Note: the PDK is modified. The flow below ran on IHP SG13G2 with a modified .lib file, in which the cells' delays, pin capacitances and power were randomly rescaled. The results are therefore not those of the original IHP SG13G2. The other PDK files (.lef, .gds, wire RC) are unchanged.

<file path="src/rtl/filling_pkg.sv">
// filling_pkg: shared state encoding and BCD limit for the filling tank controller.
package filling_pkg;
    typedef enum logic [1:0] {
        ST_IDLE    = 2'd0,
        ST_FILLING = 2'd1,
        ST_FULL    = 2'd2,
        ST_FAULT   = 2'd3
    } state_e;
    localparam logic [3:0] BCD_MAX = 4'd9;
endpackage

</file>
<file path="src/rtl/bcd2_to_bin.sv">
// bcd2_to_bin: converts a two-digit BCD number to a 7-bit binary value.
// Ports: tens_i/units_i BCD digits in; value_o = 10*tens+units; valid_o = both digits <= 9.
module bcd2_to_bin
    import filling_pkg::*;
(
    input  logic [3:0] tens_i,
    input  logic [3:0] units_i,
    output logic [6:0] value_o,
    output logic       valid_o
);
    logic [7:0] sum;
    // Invalid digits still produce a (meaningless) truncated value; valid_o flags them.
    assign sum     = 8'(tens_i) * 8'd10 + 8'(units_i);
    assign value_o = sum[6:0];
    assign valid_o = (tens_i <= BCD_MAX) && (units_i <= BCD_MAX);
endmodule

</file>
<file path="src/rtl/filling_tank_controller.sv">
// filling_tank_controller: fills a tank to a BCD setpoint with hysteresis, stall watchdog and fault latch.
// Ports: clk/reset (sync, active-high); level_* and setpoint_* BCD digits; start/stop/clear_fault
// requests; valve_open/full/fault Moore outputs; state = IDLE 0, FILLING 1, FULL 2, FAULT 3.
module filling_tank_controller
    import filling_pkg::*;
#(
    parameter int WD_CYCLES = 1000,
    parameter int HYST      = 5
) (
    input  logic       clk,
    input  logic       reset,
    input  logic [3:0] level_units,
    input  logic [3:0] level_tens,
    input  logic [3:0] setpoint_units,
    input  logic [3:0] setpoint_tens,
    input  logic       start,
    input  logic       stop,
    input  logic       clear_fault,
    output logic       valve_open,
    output logic       full,
    output logic       fault,
    output logic [1:0] state
);
    localparam int WD_W = $clog2(WD_CYCLES) + 1;
    localparam logic [WD_W-1:0] WD_LAST = WD_W'(WD_CYCLES - 1);

    logic [6:0]      level, setpoint, prev_q;
    logic            level_ok, setpoint_ok, ok;
    logic            above, low, stalled, wd_exp;
    logic [WD_W-1:0] wd_q, wd_d, wd_inc;
    state_e          state_q, state_d;
    logic            valve_q, full_q, fault_q;

    bcd2_to_bin u_level (
        .tens_i  (level_tens),
        .units_i (level_units),
        .value_o (level),
        .valid_o (level_ok)
    );

    bcd2_to_bin u_setpoint (
        .tens_i  (setpoint_tens),
        .units_i (setpoint_units),
        .value_o (setpoint),
        .valid_o (setpoint_ok)
    );

    assign ok      = level_ok && setpoint_ok;
    assign above   = level >= setpoint;
    // Refill only once the level has sagged more than HYST below target.
    assign low     = ({1'b0, level} + 8'(HYST)) < {1'b0, setpoint};
    assign stalled = level == prev_q;
    assign wd_inc  = wd_q + WD_W'(1);
    assign wd_exp  = stalled && (wd_inc == WD_LAST);

    // Ternary chains encode the priority: invalid BCD > stop > at target > watchdog > start.
    always_comb begin
        state_d = state_q;
        case (state_q)
            ST_IDLE:    state_d = !ok ? ST_FAULT : stop ? ST_IDLE :
                                  start ? (above ? ST_FULL : ST_FILLING) : ST_IDLE;
            ST_FILLING: state_d = !ok ? ST_FAULT : stop ? ST_IDLE : above ? ST_FULL :
                                  wd_exp ? ST_FAULT : ST_FILLING;
            ST_FULL:    state_d = !ok ? ST_FAULT : stop ? ST_IDLE : low ? ST_FILLING : ST_FULL;
            default:    state_d = (ok && clear_fault) ? ST_IDLE : ST_FAULT;
        endcase
        // Counter only runs while staying in FILLING with a frozen level; entry clears it.
        wd_d = (state_q == ST_FILLING && state_d == ST_FILLING && stalled) ? wd_inc : '0;
    end

    always_ff @(posedge clk) begin
        if (reset) begin
            state_q <= ST_IDLE;
            wd_q    <= '0;
            prev_q  <= '0;
            valve_q <= 1'b0;
            full_q  <= 1'b0;
            fault_q <= 1'b0;
        end else begin
            state_q <= state_d;
            wd_q    <= wd_d;
            prev_q  <= level;
            valve_q <= state_d == ST_FILLING;
            full_q  <= state_d == ST_FULL;
            fault_q <= state_d == ST_FAULT;
        end
    end

    assign valve_open = valve_q;
    assign full       = full_q;
    assign fault      = fault_q;
    assign state      = state_q;
endmodule

</file>
<file path="config.mk">
export PLATFORM = ihp-sg13g2
export DESIGN_NAME = filling_tank_controller
export DESIGN_NICKNAME = d
export VERILOG_FILES = /design/src/rtl/filling_pkg.sv /design/src/rtl/bcd2_to_bin.sv /design/src/rtl/filling_tank_controller.sv
export SDC_FILE = /design/constraint.sdc
export NUM_CORES = 1
export LEC_CHECK = 0
export BUFFER_PORTS_ARGS = -buffer_cell sg13g2_buf_2
export CAP_MARGIN = 15
export CORE_UTILIZATION = 65
export CTS_CLUSTER_SIZE = 6
export DETAILED_ROUTE_END_ITERATION = 8
export GPL_TIMING_DRIVEN = 1
export LIB_FILES = /design/modified/sg13g2_stdcell_typ_1p20V_25C.lib
export PLACE_DENSITY = 0.86
export SYNTH_ARGS = -nofsm -noshare
export SYNTH_HDL_FRONTEND = slang
export SYNTH_SLANG_ARGS = --single-unit
</file>
<file path="constraint.sdc">
create_clock -name clk -period 2.11 [get_ports clk]
set_input_delay 0 -clock clk [delete_from_list [all_inputs] [get_ports clk]]
set_output_delay 0 -clock clk [all_outputs]
set_load 0.005 [all_outputs]
</file>
<file path="ihp-sg13g2_excerpts/config.mk">
# Some lines of ihp-sg13g2/config.mk
# A value set with ?= is a default, which the design's own settings replace.
export DONT_USE_CELLS += \
sg13g2_lgcp_1 \
sg13g2_sighold \
sg13g2_slgcp_1 \
sg13g2_dfrbp_2
export IO_PLACER_V ?= Metal2
export IO_PLACER_H ?= Metal3
export MIN_ROUTING_LAYER    ?= Metal2
export MAX_ROUTING_LAYER    ?= Metal5
</file>
<file path="ihp-sg13g2_excerpts/tech.lef">
# Some lines of ihp-sg13g2/lef/sg13g2_tech.lef
LAYER Metal1
  TYPE ROUTING ;
  DIRECTION HORIZONTAL ;
  PITCH 0.42 ;
  WIDTH 0.16 ;
END Metal1
LAYER Metal2
  TYPE ROUTING ;
  DIRECTION VERTICAL ;
  PITCH 0.48 ;
  WIDTH 0.20 ;
END Metal2
LAYER Metal3
  TYPE ROUTING ;
  DIRECTION HORIZONTAL ;
  PITCH 0.42 ;
  WIDTH 0.20 ;
END Metal3
LAYER Metal4
  TYPE ROUTING ;
  DIRECTION VERTICAL ;
  PITCH 0.48 ;
  WIDTH 0.20 ;
END Metal4
LAYER Metal5
  TYPE ROUTING ;
  DIRECTION HORIZONTAL ;
  PITCH 0.42 ;
  WIDTH 0.20 ;
END Metal5
# Some lines of ihp-sg13g2/lef/sg13g2_stdcell.lef
SITE CoreSite
  CLASS CORE ;
  SIZE 0.48 BY 3.78 ;
END CoreSite
</file>
<file path="ihp-sg13g2_excerpts/setRC.tcl">
# Some lines of ihp-sg13g2/setRC.tcl
# kohm/um and pF/um, for estimates until the routed wires are extracted.
set_layer_rc -layer Metal2 -resistance 2.53519E-03 -capacitance 1.69121E-04
set_layer_rc -layer Metal3 -resistance 1.54329E-03 -capacitance 1.82832E-04
set_layer_rc -layer Metal4 -resistance 6.31424E-04 -capacitance 1.66454E-04
set_layer_rc -layer Metal5 -resistance 6.84051E-04 -capacitance 8.57431E-05
set_wire_rc -signal -resistance 2.07259E-03 -capacitance 1.73072E-04
set_wire_rc -clock -resistance 2.48603E-03 -capacitance 1.44812E-04
</file>
<file path="ihp-sg13g2_excerpts/modified/cells.lib">
/* modified .lib (not the original values) */
/* An excerpt, not the whole library; the values are the modified ones that the flow read. It holds,
   for a selection of cell families, the type with the most instances after synthesis of the first
   run. It also covers part of the worst setup path after synthesis of the first run. Delay tables
   are given for some arcs of that path, cut to the rows and columns near its slews and loads. Of an
   arc's conditions, only those that set its delay on the path are kept. The other tables are
   samples, cut to their first index points. Other cells, attributes and tables are omitted. */
/* /design/modified/sg13g2_stdcell_typ_1p20V_25C.lib (modified) */
library (sg13g2_stdcell_typ_1p20V_25C) {
  delay_model : table_lookup;
  capacitive_load_unit (1,pf);
  leakage_power_unit : "1pW";
  time_unit : "1ns";
  voltage_unit : "1V";
  nom_voltage : 1.2;
  power_lut_template (POWER_7x7ds1) {
    variable_1 : input_transition_time;
    variable_2 : total_output_net_capacitance;
  }
  lu_table_template (TIMING_DELAY_7x7ds1) {
    variable_1 : input_net_transition;
    variable_2 : total_output_net_capacitance;
  }
  power_lut_template (passive_POWER_7x1ds1) {
    variable_1 : input_transition_time;
  }
  cell (sg13g2_a21oi_1) {
    area : 9.072;
    cell_leakage_power : 231.244;
    pin (Y) {
      direction : "output";
      function : "!((A1*A2)+B1)";
      max_capacitance : 0.3;
      internal_power () {
        related_pin : "B1";
        rise_power (POWER_7x7ds1) {
          index_1 ("0.0186, 0.0966");
          index_2 ("0.001, 0.0234");
          values ( \
            "0.00160949, 0.00193062", \
            "0.00156683, 0.00175201" \
          );
        }
      }
    }
    pin (A1) {
      direction : "input";
      capacitance : 0.00217002;
    }
    pin (A2) {
      direction : "input";
      capacitance : 0.00219563;
    }
    pin (B1) {
      direction : "input";
      capacitance : 0.00207237;
    }
  }
  cell (sg13g2_a22oi_1) {
    area : 10.8486;
    pin (Y) {
      direction : "output";
      function : "!((A1*A2)+(B1*B2))";
      max_capacitance : 0.3;
      timing () {
        related_pin : "A2";
        timing_sense : negative_unate;
        timing_type : combinational;
        when : "(A1 * B1)";
        cell_rise (TIMING_DELAY_7x7ds1) {
          index_1 ("0.0186, 0.0966");
          index_2 ("0.001, 0.0234, 0.039");
          values ( \
            "0.0656888, 0.205622, 0.301357", \
            "0.0978378, 0.241768, 0.338094" \
          );
        }
      }
    }
    pin (A1) {
      direction : "input";
      capacitance : 0.0022346;
    }
    pin (A2) {
      direction : "input";
      capacitance : 0.0022289;
    }
    pin (B1) {
      direction : "input";
      capacitance : 0.00218727;
    }
    pin (B2) {
      direction : "input";
      capacitance : 0.00217108;
    }
  }
  cell (sg13g2_and2_1) {
    area : 9.072;
    cell_leakage_power : 254.579;
    pin (X) {
      direction : "output";
      function : "(A*B)";
      max_capacitance : 0.3;
    }
    pin (A) {
      direction : "input";
      capacitance : 0.00175437;
    }
    pin (B) {
      direction : "input";
      capacitance : 0.00174992;
    }
  }
  cell (sg13g2_and3_1) {
    area : 12.7008;
    pin (X) {
      direction : "output";
      function : "(A*B*C)";
      max_capacitance : 0.3;
      timing () {
        related_pin : "C";
        timing_sense : positive_unate;
        timing_type : combinational;
        cell_rise (TIMING_DELAY_7x7ds1) {
          index_1 ("0.0186, 0.0966, 0.174");
          index_2 ("0.001, 0.0234");
          values ( \
            "0.115322, 0.199723", \
            "0.14784, 0.232972", \
            "0.171112, 0.257878" \
          );
        }
      }
    }
    pin (A) {
      direction : "input";
      capacitance : 0.00174965;
    }
    pin (B) {
      direction : "input";
      capacitance : 0.00173494;
    }
    pin (C) {
      direction : "input";
      capacitance : 0.00174051;
    }
  }
  cell (sg13g2_buf_1) {
    area : 7.2576;
    cell_leakage_power : 173.198;
    pin (X) {
      direction : "output";
      function : "A";
      max_capacitance : 0.3;
    }
    pin (A) {
      direction : "input";
      capacitance : 0.00219549;
    }
  }
  cell (sg13g2_buf_16) {
    area : 45.36;
    pin (X) {
      direction : "output";
      function : "A";
      max_capacitance : 4.8;
      timing () {
        related_pin : "A";
        timing_sense : positive_unate;
        timing_type : combinational;
        cell_fall (TIMING_DELAY_7x7ds1) {
          index_1 ("0.0186, 0.0966");
          index_2 ("0.001, 0.3744, 0.624");
          values ( \
            "0.0473422, 0.09717, 0.123984", \
            "0.0751177, 0.125916, 0.152664" \
          );
        }
      }
    }
    pin (A) {
      direction : "input";
      capacitance : 0.0165384;
    }
  }
  cell (sg13g2_dfrbpq_1) {
    area : 48.9888;
    cell_leakage_power : 1317.13;
    pin (Q) {
      direction : "output";
      function : "IQ";
      max_capacitance : 0.3;
      timing () {
        related_pin : "CLK";
        timing_sense : non_unate;
        timing_type : rising_edge;
        cell_rise (TIMING_DELAY_7x7ds1) {
          index_1 ("0.0186, 0.0966, 0.174");
          index_2 ("0.001, 0.0234");
          values ( \
            "0.148496, 0.210478", \
            "0.184189, 0.246717", \
            "0.208574, 0.270987" \
          );
        }
      }
    }
    pin (CLK) {
      direction : "input";
      capacitance : 0.00207726;
      internal_power () {
        rise_power (passive_POWER_7x1ds1) {
          index_1 ("0.0186, 0.0966, 0.174");
          values ( \
            "0.00894791, 0.00863501, 0.00865639" \
          );
        }
      }
    }
    pin (D) {
      direction : "input";
      capacitance : 0.00106471;
    }
    pin (RESET_B) {
      direction : "input";
      capacitance : 0.00381499;
    }
    ff (IQ,IQN) {
      clear : "RESET_B'";
      clocked_on : "CLK";
      next_state : "D";
    }
  }
  cell (sg13g2_inv_1) {
    area : 5.4432;
    cell_leakage_power : 83.1642;
    pin (Y) {
      direction : "output";
      function : "!(A)";
      max_capacitance : 0.3;
      timing () {
        related_pin : "A";
        timing_sense : negative_unate;
        timing_type : combinational;
        cell_rise (TIMING_DELAY_7x7ds1) {
          index_1 ("0.0186, 0.0966, 0.174");
          index_2 ("0.001, 0.0234, 0.039");
          values ( \
            "0.0168631, 0.0696155, 0.105072", \
            "0.0326634, 0.104451, 0.14132", \
            "0.0405566, 0.132045, 0.173214" \
          );
        }
      }
    }
    pin (A) {
      direction : "input";
      capacitance : 0.00263805;
    }
  }
  cell (sg13g2_mux2_1) {
    area : 18.144;
    cell_leakage_power : 460.654;
    pin (X) {
      direction : "output";
      function : "(!S*A0)+(S*A1)";
      max_capacitance : 0.3;
      timing () {
        related_pin : "A0";
        timing_sense : positive_unate;
        timing_type : combinational;
        cell_rise (TIMING_DELAY_7x7ds1) {
          index_1 ("0.0186, 0.0966");
          index_2 ("0.001, 0.0234, 0.039");
          values ( \
            "0.0590995, 0.111927, 0.145133", \
            "0.0856657, 0.138743, 0.172021" \
          );
        }
      }
    }
    pin (A0) {
      direction : "input";
      capacitance : 0.0025303;
    }
    pin (A1) {
      direction : "input";
      capacitance : 0.002625;
    }
    pin (S) {
      direction : "input";
      capacitance : 0.00459578;
    }
  }
  cell (sg13g2_nand2_1) {
    area : 7.2576;
    cell_leakage_power : 177.928;
    pin (Y) {
      direction : "output";
      function : "!(A*B)";
      max_capacitance : 0.3;
      timing () {
        related_pin : "A";
        timing_sense : negative_unate;
        timing_type : combinational;
        cell_rise (TIMING_DELAY_7x7ds1) {
          index_1 ("0.0186, 0.0966");
          index_2 ("0.001, 0.0234, 0.039");
          values ( \
            "0.016357, 0.0625394, 0.0936691", \
            "0.031468, 0.0932494, 0.12549" \
          );
        }
      }
    }
    pin (A) {
      direction : "input";
      capacitance : 0.00222217;
    }
    pin (B) {
      direction : "input";
      capacitance : 0.00229315;
    }
  }
  cell (sg13g2_nor2_1) {
    area : 7.2576;
    cell_leakage_power : 139.311;
    pin (Y) {
      direction : "output";
      function : "!(A+B)";
      max_capacitance : 0.3;
      timing () {
        related_pin : "A";
        timing_sense : negative_unate;
        timing_type : combinational;
        cell_rise (TIMING_DELAY_7x7ds1) {
          index_1 ("0.0186, 0.0966, 0.174");
          index_2 ("0.001, 0.0234");
          values ( \
            "0.0322999, 0.133146", \
            "0.0505202, 0.157111", \
            "0.0604204, 0.178021" \
          );
        }
      }
    }
    pin (A) {
      direction : "input";
      capacitance : 0.00228051;
    }
    pin (B) {
      direction : "input";
      capacitance : 0.00218929;
    }
  }
  cell (sg13g2_o21ai_1) {
    area : 9.072;
    cell_leakage_power : 267.21;
    pin (Y) {
      direction : "output";
      function : "!((A1+A2)*B1)";
      max_capacitance : 0.3;
      timing () {
        related_pin : "A2";
        timing_sense : negative_unate;
        timing_type : combinational;
        cell_fall (TIMING_DELAY_7x7ds1) {
          index_1 ("0.0186, 0.0966");
          index_2 ("0.001, 0.0234");
          values ( \
            "0.0346037, 0.117632", \
            "0.0550577, 0.148492" \
          );
        }
      }
    }
    pin (A1) {
      direction : "input";
      capacitance : 0.00286582;
    }
    pin (A2) {
      direction : "input";
      capacitance : 0.00283951;
    }
    pin (B1) {
      direction : "input";
      capacitance : 0.00272819;
    }
  }
  cell (sg13g2_or3_1) {
    area : 12.7008;
    cell_leakage_power : 246.284;
    pin (X) {
      direction : "output";
      function : "(A+B+C)";
      max_capacitance : 0.3;
      timing () {
        related_pin : "A";
        timing_sense : positive_unate;
        timing_type : combinational;
        cell_rise (TIMING_DELAY_7x7ds1) {
          index_1 ("0.0186, 0.0966");
          index_2 ("0.001, 0.0234");
          values ( \
            "0.0561641, 0.115011", \
            "0.0917345, 0.150925" \
          );
        }
      }
    }
    pin (A) {
      direction : "input";
      capacitance : 0.00223104;
    }
    pin (B) {
      direction : "input";
      capacitance : 0.00217376;
    }
    pin (C) {
      direction : "input";
      capacitance : 0.00206665;
    }
  }
  cell (sg13g2_tiehi) {
    area : 7.2576;
    cell_leakage_power : 74.9053;
    pin (L_HI) {
      direction : "output";
      function : "1";
    }
  }
  cell (sg13g2_xnor2_1) {
    area : 14.5152;
    cell_leakage_power : 323.313;
    pin (Y) {
      direction : "output";
      function : "!(A^B)";
      max_capacitance : 0.3;
      timing () {
        related_pin : "A";
        timing_sense : non_unate;
        timing_type : combinational;
        cell_rise (TIMING_DELAY_7x7ds1) {
          index_1 ("0.0186, 0.0966");
          index_2 ("0.001, 0.0234, 0.039");
          values ( \
            "0.0407971, 0.139811, 0.20726", \
            "0.0614534, 0.163937, 0.231659" \
          );
        }
      }
      internal_power () {
        related_pin : "B";
        rise_power (POWER_7x7ds1) {
          index_1 ("0.0186, 0.0966, 0.174");
          index_2 ("0.001, 0.0234");
          values ( \
            "0.00652282, 0.00649571", \
            "0.00624633, 0.0063756", \
            "0.0062509, 0.00638703" \
          );
        }
      }
    }
    pin (A) {
      direction : "input";
      capacitance : 0.00505961;
    }
    pin (B) {
      direction : "input";
      capacitance : 0.00457948;
    }
  }
}
</file>
# results with the modified .lib
### After elaboration in Yosys (flattened, before gate mapping)

Cells that the tools add are included.
W data, S select, Z words.

| word-level totals | value |
|---|---|
| register bits | 23 |
| output and inout port bits | 5 |
| logic and storage cells | 48 |

| operators by class | value |
|---|---|
| add/sub/neg operators | 4 |
| multipliers | 2 |
| order comparisons | 6 |
| equal/unequal tests | 7 |
| mux-type cells | 13 |
| bitwise logic cells | 1 |
| reductions and logical operators | 9 |

Operators by type and width:

| cell | count |
|---|---|
| $mux W2 | 12 |
| $le A4 B4 Y1 const B | 4 |
| $add A7 B4 Y7 | 2 |
| $mul A4 B3 Y6 const B | 2 |
| $add A11 B1 Y11 const B | 1 |
| $eq A11 B10 Y1 const B | 1 |
| $add A7 B3 Y8 const B | 1 |
| $lt A8 B7 Y1 | 1 |
| $eq A7 B7 Y1 | 1 |
| $ge A7 B7 Y1 | 1 |
| $logic_and A1 B1 Y1 | 7 |
| $eq A2 B2 Y1 const B | 3 |
| $pmux W2 S3 | 1 |
| $eq A2 B1 Y1 const B | 2 |
| $logic_not A2 Y1 | 1 |
| $reduce_or A2 Y1 | 1 |
| $not A1 Y1 | 1 |

### Longest topological paths before layout

Gate-level depths: netlist of the first run.

| logic depth | value |
|---|---|
| word-level depth | 14 |
| depth in mapped cells | 12 |

### Cells and area by module

Synthesis of the first run repeated with hierarchy kept, for this count alone.

| second synthesis, totals | value |
|---|---|
| cell total of the unflattened synthesis | 286 |
| area total of the unflattened synthesis | 3712.0 µm² |

Modules (own cells, without submodules):

| module | instances | cells each | area each (µm²) | seq. area each (µm²) |
|---|---|---|---|---|
| filling_tank_controller | 1 | 178 | 2681.5 | 1126.7 |
| bcd2_to_bin | 2 | 54 | 515.3 | 0.0 |

### Worst setup path after synthesis of the first run

Ideal clock, no wire load.

| path | value |
|---|---|
| kind | input -> register |
| from | in setpoint_units[3] |
| to | reg full_q, in the netlist full |
| library setup time | 113 ps |
| data arrival time | 1167 ps |
| required time | 1997 ps |
| path slack | 831 ps |
| stages on the path | 10 |
| path buffers | 1 |
| cells stage by stage | buf_16 -> a21o_1 -> a22oi_1 -> o21ai_1 -> a221oi_1 -> a221oi_1 -> a221oi_1 -> a21oi_1 -> a22oi_1 -> and3_1 |

| between the ends | value |
|---|---|
| longest elaborated chain between the ends | 8 |

Ends and longest elaborated chain:

| item | RTL line | source |
|---|---|---|
| start: declaration | filling_tank_controller.sv:14 | `input logic [3:0] setpoint_units,` |
| $add A7 B4 Y7 | bcd2_to_bin.sv:13 | `assign sum = 8'(tens_i) * 8'd10 + 8'(units_i);` |
| $ge A7 B7 Y1 | filling_tank_controller.sv:49 | `assign above = level >= setpoint;` |
| $mux W2 (2 in a row) | filling_tank_controller.sv:61 | `start ? (above ? ST_FULL : ST_FILLING) : ST_IDLE;` |
| $mux W2 (2 in a row) | filling_tank_controller.sv:60 | `ST_IDLE: state_d = !ok ? ST_FAULT : stop ? ST_IDLE :` |
| $pmux W2 S3 * | filling_tank_controller.sv:59 | `case (state_q)` |
| $eq A2 B2 Y1 * | filling_tank_controller.sv:84 | `full_q <= state_d == ST_FULL;` |
| end signal: assignment | filling_tank_controller.sv:77 | `full_q <= 1'b0;` |
| end signal: assignment | filling_tank_controller.sv:84 |  |
| end: declaration | filling_tank_controller.sv:32 | `logic valve_q, full_q, fault_q;` |

Every way passes the cells marked *; elsewhere a longest branch is shown, timed or not.
A chain may end at the register's enable or synchronous reset.

### Worst setup path after layout of the first run

| path | value |
|---|---|
| from | in setpoint_tens[0] |
| to | reg full_q, in the netlist full |

| between the ends | value |
|---|---|
| longest elaborated chain between the ends | 9 |

Ends and longest elaborated chain:

| item | RTL line | source |
|---|---|---|
| start: declaration | filling_tank_controller.sv:15 | `input logic [3:0] setpoint_tens,` |
| $mul A4 B3 Y6 | bcd2_to_bin.sv:13 |  |
| $add A7 B4 Y7 | bcd2_to_bin.sv:13 |  |
| $ge A7 B7 Y1 | filling_tank_controller.sv:49 |  |
| $mux W2 (2 in a row) | filling_tank_controller.sv:61 |  |
| $mux W2 (2 in a row) | filling_tank_controller.sv:60 |  |
| $pmux W2 S3 * | filling_tank_controller.sv:59 |  |
| $eq A2 B2 Y1 * | filling_tank_controller.sv:84 |  |

Marks and branches as above.

### The excerpt's cells in the synthesized netlist of the first run

Instances and area:

| library cell | count | area (µm²) |
|---|---|---|
| nor2_1 | 31 | 225.0 |
| a21oi_1 | 28 | 254.0 |
| dfrbpq_1 | 23 | 1126.7 |
| o21ai_1 | 23 | 208.7 |
| nand2_1 | 20 | 145.2 |
| xnor2_1 | 18 | 261.3 |
| and2_1 | 15 | 136.1 |
| inv_1 | 15 | 81.6 |
| buf_1 | 10 | 72.6 |
| a22oi_1 | 7 | 75.9 |
| and3_1 | 4 | 50.8 |
| or3_1 | 4 | 50.8 |
| mux2_1 | 3 | 54.4 |
| buf_16 | 2 | 90.7 |
| tiehi | 1 | 7.3 |
| types not in the excerpt (15) | 112 | 1235.6 |
| total | 316 | 4076.7 |

### Worst setup path after synthesis of the first run, arc by arc

Ideal clock, no wire load.

| launch | value |
|---|---|
| kind | input -> register |
| arrival at the input port | 0.0000 ns |

Arcs:

| library cell | timing arc | transitions | slew at the input (ns) | fanout | load (pF) | arc delay (ns) |
|---|---|---|---|---|---|---|
| buf_16 | A -> X | fall -> fall | 0.0000 | 10 | 0.0242 | 0.0438 |
| a21o_1 | A1 -> X | fall -> fall | 0.0149 | 1 | 0.0022 | 0.1006 |
| a22oi_1 | A2 -> Y | fall -> rise | 0.0268 | 1 | 0.0030 | 0.0816 |
| o21ai_1 | A2 -> Y | rise -> fall | 0.0704 | 1 | 0.0021 | 0.0527 |
| a221oi_1 | B2 -> Y | fall -> rise | 0.0289 | 6 | 0.0134 | 0.2368 |
| a221oi_1 | C1 -> Y | rise -> fall | 0.2500 | 1 | 0.0021 | 0.0836 |
| a221oi_1 | B2 -> Y | fall -> rise | 0.0805 | 2 | 0.0046 | 0.1741 |
| a21oi_1 | A2 -> Y | rise -> fall | 0.1384 | 2 | 0.0044 | 0.1064 |
| a22oi_1 | A2 -> Y | fall -> rise | 0.0634 | 4 | 0.0085 | 0.1317 |
| and3_1 | C -> X | rise -> rise | 0.1205 | 1 | 0.0011 | 0.1552 |

| end of the path | value |
|---|---|
| data arrival time | 1.1666 ns |
| required time | 1.9973 ns |
| path slack | 0.8307 ns |

# results with the modified .lib
==> run_results.csv, run 1 <==
group,metric,value,unit
routing,via_per_inst,6.17,
timing,slew_headroom,0.857,
routing,drtAntennaViolNets,0,
yosys,synth_top_area_cell,"dfrbpq_1",
setup_path,path_class,"in -> reg",
finish,final_common_cell,"nor2_1",
finish,nFillCells,303,
yosys,ys_types,30,
finish,area_growth,10.3,%
finish,fin_cells,373,
power_and_ir_drop,power.internal,0.677,mW
timing,setup_viol,0,
die,fp.dieH,114,µm
yosys,ys_seq_elements,23,
timing,tns,0,ns
cts,clock_latency,0.14,ns
setup_path,crit_path_start_kind,"input pin",
setup_path,crit_arrival,1.55,ns
die,rows,20,
die,dieArea,13000,µm²
cts,cts_max_level,2,
flow_run,drv_cap,0,
cts,postCtsSetupRepairBufs,0,
placement,dp.cells,366,
routing,avgRoutedWirePerCell,19.6,µm
global_routing,grt_pass1_wl,12.4,mm
placement,gp_congestion,0.459,
routing,drc,0,
power_and_ir_drop,power.switching,0.248,mW
routing,dr.pass1.iters,4,
yosys,synth_area_leaders,"dfrbpq_1 28%, xnor2_1 6.4%, a21oi_1 6.2%",
die,taps,0,
setup_path,critPathMaxFanout,8,
power_and_ir_drop,pwr-share-clk,0.162,
power_and_ir_drop,switching_share,0.268,
finish,mostFrequentLayoutCells,"31 x nor2_1, 28 x a21oi_1, 25 x buf_2",
yosys,yosys.area.top_type_share,0.276,
finish,nets,395,
power_and_ir_drop,cellLeakagePower,173,nW
yosys,ys_warn_count,1,
cts,cts_resized,0,
global_routing,grt_overflow,0,
setup_path,required,2.13,ns
cts,cts_tree,"built",
timing,worst_pin_slew,0.358,ns
cts,numCtsBuffers,5,
timing,drv_fanout,0,
routing,wl_metal3,3.17,mm
timing,skew,0.00553,ns
power_and_ir_drop,ir_drop,0.00257,V
timing,maxSlewViolCount,0,
routing,wirelength_metal2,3.78,mm
cts,cts_root_buffer,"buf_4",
finish,drive_above_1_share,0.0831,
cts,clk_pin_slew_worst_paths,0.03,ns
yosys,synthCells,316,
global_routing,first_global_vias,2175,
routing,vias,2302,
die,core-area,5950,µm²
timing,fin_crit_sh,0.723,
timing,finalHoldViolCount,0,
routing,drt-initial-drc-count,113,
timing,rsz0062_at_grt,"false",
placement,hpwlAfterDp,5.86,mm
timing,min_period,1.53,ns
global_routing,grt_max_degree,9,
die,num_io_pins,26,
power_and_ir_drop,power_frac_comb,0.290,
placement,port_buffers,25,
yosys,synth_area_per_cell,12.9,µm²
die,die_x,114,µm
hold_path,hold_class,"in -> reg",
setup_path,worst_setup_path_end_kind,"flip-flop",
routing,wirelength,7.31,mm
power_and_ir_drop,powerDensity,206,nW/µm²
power_and_ir_drop,seqPwrFrac,0.548,
finish,diodes,0,
yosys,ys_seq_area_frac,0.276,
outcome,status,"finished, final reports clean",
timing,max_freq,656,MHz
global_routing,track_usage,0.0818,
die,start_util,0.685,
routing,wl_metal4,335,µm
cts,cts_num_sinks,23,
global_routing,antenna_found_initial,0,
cts,clockBufferDepth,2,
yosys,syn_area,4080,µm²
-- state kept, by name, indices dropped and copies added (netlist names) --
name and flops:
wd_q 11, prev_q 7, state 2, fault 1
full 1, valve_open 1
-- Yosys cell counts, drive strengths merged --
| cell | count |
|---|---|
| nor2 | 31 |
| a21oi | 28 |
| dfrbpq | 23 |
| o21ai | 23 |
| nand2 | 20 |
| nand4 | 18 |
| xnor2 | 18 |
| buf | 16 |
| xor2 | 16 |
| and2 | 15 |
| inv | 15 |
| nand2b | 14 |
| nor3 | 14 |
| nor4 | 10 |
| nand3 | 9 |
| a22oi | 7 |
| nor2b | 7 |
| a221oi | 6 |
| a21o | 5 |
| and3 | 4 |
| or2 | 4 |
| or3 | 4 |
| mux2 | 3 |
| and4 | 2 |
| nand3b | 2 |
| or4 | 1 |
| tiehi | 1 |
-- cell families (layout without fill, tap and decap cells) --
| family | count (synthesis) | in the layout | synth area share |
|---|---|---|---|
| AND/OR/NAND/NOR | 155 | 155 | 0.349 |
| AO/OA/AOI/OAI | 69 | 69 | 0.169 |
| XOR/XNOR | 34 | 34 | 0.121 |
| buffers and inverters | 31 | 66 | 0.0690 |
| flip-flops | 23 | 23 | 0.276 |
| multiplexers | 3 | 3 | 0.0134 |
| other | 1 | 23 | 0.00178 |
-- timing repair --
item / in CTS / in global routing
setup endpoints to repair: 0 / 0
endpoints found under the hold margin: 2 / 0
hold buffers: 1 / 0
-- routing by layer --
metal   GRT usage  up-vias  part of all wire
Metal1          -     1222                 -
Metal2      0.213     1007              0.52
Metal3      0.125       71              0.43
Metal4          0        2             0.046
Metal5          0        -            0.0041
-- cell type report --
| cell class | instances | area [µm²] | share of cell area |
|---|---|---|---|
| clock buffer | 6 | 79.8 | 0.0177 |
| inverter | 15 | 81.6 | 0.0182 |
| multi-input combinational | 261 | 2660 | 0.592 |
| sequential | 23 | 1130 | 0.251 |
| tie | 23 | 167 | 0.0371 |
| timing repair buffer | 45 | 381 | 0.0847 |
-- worst max-delay path, cell delays in order --
cell	delay [ns]
buf_2	0.06
buf_1	0.09
a21o_1	0.14
a22oi_1	0.09
o21ai_1	0.06
a221oi_1	0.33
a221oi_1	0.11
a221oi_1	0.20
a21oi_1	0.12
a22oi_1	0.18
and3_1	0.18
-- final timing paths --
| kind | start | endpoint | slack [ns] | depth (start not counted) |
|---|---|---|---|---|
| min | level_units[0] | prev_q[0]$_SDFF_PP0_ | 0.02 | 3 |
| max | setpoint_tens[0] | full$_SDFF_PP0_ | 0.59 | 11 |
| min reg2reg | wd_q[4]$_SDFF_PP0_ | wd_q[4]$_SDFF_PP0_ | 0.34 | 4 |
| max reg2reg | state[0]$_SDFF_PP0_ | wd_q[5]$_SDFF_PP0_ | 0.75 | 8 |
-- per-stage QoR --
stage	area, µm²	hold WS [ns]	total power, mW	utilization	setup slack (ns)
after floorplan	4240	0.0811	0.701	-	0.831
after global placement	4400	0.134	0.766	0.740	0.518
after detailed placement	4400	0.142	0.773	0.740	0.472
after CTS	4500	0.0215	0.927	0.756	0.613
after global routing	4500	0.0386	0.987	0.756	0.363
final	4500	0.0249	0.925	0.756	0.585
-- power groups by stage --
| stage | clock network, mW | logic (mW) | registers, mW |
|---|---|---|---|
| after floorplan | 0 | 0.193 | 0.508 |
| after global placement | 0 | 0.256 | 0.510 |
| after detailed placement | 0 | 0.262 | 0.511 |
| after CTS | 0.157 | 0.264 | 0.507 |
| after global routing | 0.171 | 0.308 | 0.508 |
| final | 0.150 | 0.268 | 0.506 |
Power figures use the tool's default switching activity.
==> run 2: changes to the inputs <==
--- a/config.mk
+++ b/config.mk
@@ -5,14 +5,15 @@
 export SDC_FILE = /design/constraint.sdc
 export NUM_CORES = 1
 export LEC_CHECK = 0
+export ABC_AREA = 1
 export BUFFER_PORTS_ARGS = -buffer_cell sg13g2_buf_2
 export CAP_MARGIN = 15
-export CORE_UTILIZATION = 65
+export CORE_UTILIZATION = 59
 export CTS_CLUSTER_SIZE = 6
 export DETAILED_ROUTE_END_ITERATION = 8
 export GPL_TIMING_DRIVEN = 1
 export LIB_FILES = /design/modified/sg13g2_stdcell_typ_1p20V_25C.lib
-export PLACE_DENSITY = 0.86
+export PLACE_DENSITY = 0.81
 export SYNTH_ARGS = -nofsm -noshare
 export SYNTH_HDL_FRONTEND = slang
 export SYNTH_SLANG_ARGS = --single-unit
==> constraint.sdc (replaced) <==
create_clock -name clk -period 1.5 [get_ports clk]
set_input_delay 0 -clock clk [delete_from_list [all_inputs] [get_ports clk]]
set_output_delay 0 -clock clk [all_outputs]
set_load 0.005 [all_outputs]
# results with the modified .lib
==> run_results.csv, run 2 <==
group,metric,value,unit
yosys,syn_area,3380,µm²
flow_run,drv_cap,0,
yosys,synthSimpleGateAreaFrac,0.442,
finish,top_register,"wd_q",
timing,finalHoldViolCount,0,
power_and_ir_drop,powerDensity,331,nW/µm²
cts,clock_latency,0.14,ns
die,core-area,5410,µm²
finish,largest_register_ffs,11,
cts,clockBufferDepth,2,
yosys,muxShareOfSynthArea,0,
finish,mostFrequentLayoutCells,"71 x nand2_1, 30 x nor2_1, 26 x inv_1",
die,fp.dieH,111,µm
timing,worst_pin_slew,0.240,ns
yosys,synth_area_per_cell,12.6,µm²
die,dieArea,12200,µm²
yosys,synth_xor_area_frac,0.142,
routing,avgRoutedWirePerCell,15.8,µm
global_routing,grt_max_degree,9,
yosys,ys_warn_count,1,
yosys,ys_types,20,
routing,dr.pass1.iters,4,
yosys,ys_seq_area_frac,0.334,
timing,min_period,1.31,ns
timing,skew,0.00368,ns
global_routing,first_global_vias,1618,
timing,fin_ws,0.185,ns
timing,setup_viol,0,
timing,tns,0,ns
placement,port_buffers,25,
finish,seq_area,1130,µm²
hold_path,hold_class,"in -> reg",
cts,cts_root_buffer,"buf_4",
setup_path,rrSetupSlack,0.19,ns
setup_path,crit_arrival,1.33,ns
setup_path,worst_setup_path_end_kind,"flip-flop",
yosys,synth_compound_area_frac,0.0296,
routing,drtAntennaViolNets,0,
yosys,synth_comb_area_leader,"simple AND/OR/NAND/NOR gates",
outcome,status,"finished, final reports clean",
setup_path,path_class,"reg -> reg",
finish,final_common_cell,"nand2_1",
global_routing,antenna_found_initial,0,
yosys,ys.flop_type,"dfrbpq_1",
routing,via_per_inst,5.05,
setup_path,crit_path_start_kind,"flip-flop",
timing,fin_crit_sh,0.877,
global_routing,grt_overflow,0,
cts,cts_tree,"built",
global_routing,track_usage,0.0616,
cts,clk_pin_slew_worst_paths,0.03,ns
yosys,yosys.area.top_type_share,0.334,
timing,rsz0062_at_grt,"false",
yosys,synthCells,269,
global_routing,grt_pass1_wl,8.68,mm
finish,multi_input_area,2080,µm²
die,rows,19,
power_and_ir_drop,finalPower,1.28,mW
die,num_io_pins,26,
yosys,yosysMostFrequentCell,"nand2_1",
power_and_ir_drop,ir_drop,0.00272,V
placement,dp_slack,0.126,ns
yosys,synth_top_area_cell,"dfrbpq_1",
finish,diodes,0,
routing,wirelength,5.14,mm
placement,gp_congestion,0.489,
routing,drc,0,
die,taps,0,
routing,vias,1640,
yosys,ys_seq_elements,23,
yosys,synth_area_leaders,"dfrbpq_1 33%, nand2_1 15%, xnor2_1 9.9%",
setup_path,critPathMaxFanout,5,
finish,nFillCells,291,
timing,maxSlewViolCount,0,
finish,area_growth,14.4,%
timing,drv_fanout,0,
cts,cts_max_level,2,
die,die_x,111,µm
die,start_util,0.624,
finish,nets,347,
yosys,synth_commonest_cells,"71 x nand2_1, 30 x nor2_1, 26 x inv_1, 23 x dfrbpq_1, 23 x xnor2_1",
setup_path,required,1.52,ns
power_and_ir_drop,cellLeakagePower,175,nW
timing,max_freq,760,MHz
routing,drt-initial-drc-count,105,
placement,hpwlAfterDp,4.35,mm
cts,numCtsBuffers,5,
timing,slew_headroom,0.904,
finish,drive_above_1_share,0.163,
cts,cts_num_sinks,23,
-- run 2: area by class of cell --
| class | count | share of cell area |
|---|---|---|
| repair buffers | 30 | 0.0705 |
| clock buffers | 6 | 0.0207 |
| inverters | 26 | 0.0366 |
| flip-flops and latches | 23 | 0.292 |
| tie cells | 23 | 0.0432 |
| multi-input cells | 217 | 0.537 |
-- run 2: what timing repair did --
item,in CTS,in global routing
setup buffers,0,1
resized for setup,0,1
hold buffers,1,0
hold endpoints to repair,4,0
setup endpoints to repair,0,8
-- run 2: path summary, 6_finish.rpt --
check,cells past startpoint,from,to
worst max register to register,17,wd_q[0]$_SDFF_PP0_,wd_q[7]$_SDFF_PP0_
worst min register to register,1,wd_q[0]$_SDFF_PP0_,wd_q[0]$_SDFF_PP0_
worst max-delay path,17,wd_q[0]$_SDFF_PP0_,wd_q[7]$_SDFF_PP0_
worst min-delay path,3,level_units[0],prev_q[0]$_SDFF_PP0_
-- run 2: stage by stage --
| stage | hold slack, ns | instance area (µm²) | util | std cells |
|---|---|---|---|---|
| 2_1_floorplan | 0.0478 | 3540 | - | 291 |
| 3_3_place_gp | 0.136 | 3760 | 0.694 | 317 |
| 3_5_place_dp | 0.142 | 3760 | 0.694 | 317 |
| 4_1_cts | 0.0169 | 3850 | 0.712 | 324 |
| 5_1_grt | 0.0323 | 3860 | 0.714 | 325 |
| 6_report | 0.0209 | 3860 | 0.714 | 325 |
-- run 2: power by group --
part / internal [mW] / switching (mW)
logic: 0.138 / 0.207
clock network: 0.0989 / 0.115
registers: 0.709 / 0.0104
-- run 2: routing by layer --
metal	wire length (µm)	GRT usage
Metal3	2240	0.100
Metal5	0	0
Metal2	2840	0.153
Metal4	63	0
-- run 2: cells by family (layout without fill, tap and decap cells) --
kind of cell,after synthesis,count (layout)
other cells,1,23
simple gates,173,173
xor+xnor,33,33
compound gates,11,11
buf+inv,28,62
flops,23,23
-- run 2: worst max-delay path, stage by stage, from the launching register on --
cell and delay [ns]:
dfrbpq_1 0.21, nand3_1 0.09, nor2_1 0.07, nand2_1 0.06, nor2b_1 0.07, nand2_1 0.07
nor2b_2 0.06, nand2_1 0.05, xor2_1 0.07, nor2_1 0.03, nand3_1 0.03, nand2_1 0.03
nor2_2 0.03, nor2_1 0.03, nor2b_2 0.04, nand3_1 0.09, buf_1 0.11, nor3_2 0.05
==> run 3: changes to the inputs <==
--- a/config.mk
+++ b/config.mk
@@ -8,7 +8,9 @@
 export ABC_AREA = 1
 export BUFFER_PORTS_ARGS = -buffer_cell sg13g2_buf_2
 export CAP_MARGIN = 15
-export CORE_UTILIZATION = 59
+export CELL_PAD_IN_SITES_DETAIL_PLACEMENT = 0
+export CELL_PAD_IN_SITES_GLOBAL_PLACEMENT = 1
+export CORE_UTILIZATION = 45
 export CTS_CLUSTER_SIZE = 6
 export DETAILED_ROUTE_END_ITERATION = 8
 export GPL_TIMING_DRIVEN = 1
# results with the modified .lib
==> run_results.csv, run 3 (synthesis gave the netlist of run 2 again) <==
group,metric,value,unit
outcome,status,"finished, final reports clean",
routing,via_per_inst,5.03,
setup_path,path_class,"reg -> reg",
placement,dp_slack,0.184,ns
global_routing,grt_pass1_wl,8.99,mm
finish,largest_register_ffs,11,
hold_path,worstHoldPathCells,3,
global_routing,grt_overflow,0,
routing,drtAntennaViolNets,0,
finish,nFillCells,465,
routing,avgRoutedWirePerCell,16.4,µm
timing,rsz0062_at_grt,"false",
cts,cts_num_sinks,23,
timing,skew,0.00418,ns
cts,numCtsBuffers,5,
global_routing,antenna_found_initial,0,
timing,tns,0,ns
routing,wirelength,5.33,mm
cts,cts_resized,0,
setup_path,r2r_start,"wd_q[0]$_SDFF_PP0_",
timing,setup_viol,0,
setup_path,rrSetupSlack,0.17,ns
finish,final_common_cell,"nand2_1",
hold_path,hold_class,"in -> reg",
cts,clockBufferDepth,2,
finish,area_growth,14.1,%
global_routing,track_usage,0.0537,
timing,maxSlewViolCount,0,
finish,seq_area,1130,µm²
setup_path,crit_arrival,1.36,ns
die,rows,22,
power_and_ir_drop,cellLeakagePower,306,nW
placement,gp_congestion,0.464,
hold_path,worstHoldEndpoint,"prev_q[0]$_SDFF_PP0_",
cts,clk_pin_slew_worst_paths,0.03,ns
cts,cts_root_buffer,"buf_4",
routing,wirelength_metal2,3.00,mm
global_routing,grt_max_degree,9,
setup_path,worstRegToRegCells,17,
cts,clock_latency,0.14,ns
timing,finalHoldViolCount,0,
finish,diodes,0,
placement,port_buffers,25,
timing,slew_headroom,0.913,
setup_path,worst_setup_path_end_kind,"flip-flop",
routing,drc,0,
routing,wl_metal3,2.31,mm
power_and_ir_drop,powerDensity,335,nW/µm²
routing,drt-initial-drc-count,67,
die,fp.dieH,122,µm
setup_path,r2r-end,"wd_q[4]$_SDFF_PP0_",
timing,drv_fanout,0,
routing,dr.pass1.iters,4,
cts,cts_tree,"built",
routing,wl_metal4,15,µm
finish,nets,346,
finish,top_register,"wd_q",
cts,cts_max_level,2,
setup_path,crit_path_start_kind,"flip-flop",
power_and_ir_drop,ir_drop,0.00382,V
setup_path,critPathMaxFanout,8,
die,taps,0,
setup_path,required,1.52,ns
global_routing,first_global_vias,1673,
die,num_io_pins,26,
die,dieArea,14800,µm²
timing,worst_pin_slew,0.219,ns
die,die_x,122,µm
timing,min_period,1.33,ns
finish,mostFrequentLayoutCells,"71 x nand2_1, 30 x nor2_1, 26 x inv_1",
routing,vias,1630,
timing,fin_ws,0.165,ns
timing,fin_crit_sh,0.890,
hold_path,min_from,"level_units[0]",
placement,hpwlAfterDp,4.43,mm
finish,drive_above_1_share,0.160,
timing,max_freq,749,MHz
die,core-area,7150,µm²
finish,multi_input_area,2070,µm²
die,start_util,0.473,
flow_run,drv_cap,0,
==> run 3: cell count changes in the layout (fill, tap and decap cells not counted), sizes merged <==
| cell | before | now |
|---|---|---|
| buf | 35 | 34 |
==> run 3: worst max path at each step <==
stage / startpoint / endpoint / slack, ns / cells after the start
CTS: wd_q[0]$_SDFF_PP0_ / wd_q[2]$_SDFF_PP0_ / 0.17 / 17
finish: wd_q[0]$_SDFF_PP0_ / wd_q[4]$_SDFF_PP0_ / 0.17 / 17
global placement: level_tens[0] / wd_q[3]$_SDFF_PP0_ / 0.22 / 20
detailed placement: wd_q[0]$_SDFF_PP0_ / wd_q[2]$_SDFF_PP0_ / 0.18 / 17
global route: wd_q[0]$_SDFF_PP0_ / wd_q[6]$_SDFF_PP0_ / 0.002 / 17
floorplan: wd_q[0]$_SDFF_PP0_ / wd_q[10]$_SDFF_PP0_ / 0.36 / 17
==> run 3: area by class of cell <==
type | count | area share
Clock buffer | 6 | 0.0207
Sequential cell | 23 | 0.293
Timing Repair Buffer | 29 | 0.0688
Tie cell | 23 | 0.0433
Inverter | 26 | 0.0367
Multi-Input combinational cell | 217 | 0.538
==> run 3: worst max-delay path: stages (launching register included) <==
cell and delay (ns):
dfrbpq_1 0.21, nand3_1 0.09, nor2_1 0.07, nand2_1 0.06, nor2b_1 0.07, nand2_1 0.06, nor2b_1 0.08, nand2_1 0.05
xor2_1 0.08, nor2_1 0.03, nand3_1 0.03, nand2_1 0.03, nor2_2 0.03, nor2_1 0.03, nor2b_2 0.04, nand3_1 0.07
buf_1 0.13, nor3_2 0.06
==> run 3: power by group <==
part | internal, mW | switching [mW]
Sequential | 0.709 | 0.0111
Clock | 0.0990 | 0.122
Combinational | 0.138 | 0.211
Total | 0.946 | 0.344
==> run 3: stage by stage <==
step / total power, mW / hold slack, ns / util / instances / instance area, µm²
2_1_floorplan: 0.978 / 0.0478 / - / 291 / 3540
3_3_place_gp: 1.07 / 0.144 / 0.526 / 317 / 3760
3_5_place_dp: 1.08 / 0.147 / 0.526 / 317 / 3760
4_1_cts: 1.30 / 0.0118 / 0.539 / 324 / 3850
5_1_grt: 1.39 / 0.0125 / 0.539 / 324 / 3850
6_report: 1.29 / 0.0174 / 0.539 / 324 / 3850
==> run 3: routing by layer <==
layer	part of all wire	track usage
Metal2	0.56	0.131
Metal3	0.43	0.0887
Metal4	0.0028	0
Metal5	0	0
==> run 3: timing repair <==
action | 4_1_cts | 5_1_grt
hold buffers | 1 | 0
setup buffers | 0 | 0
endpoints found under the hold margin | 5 | 0
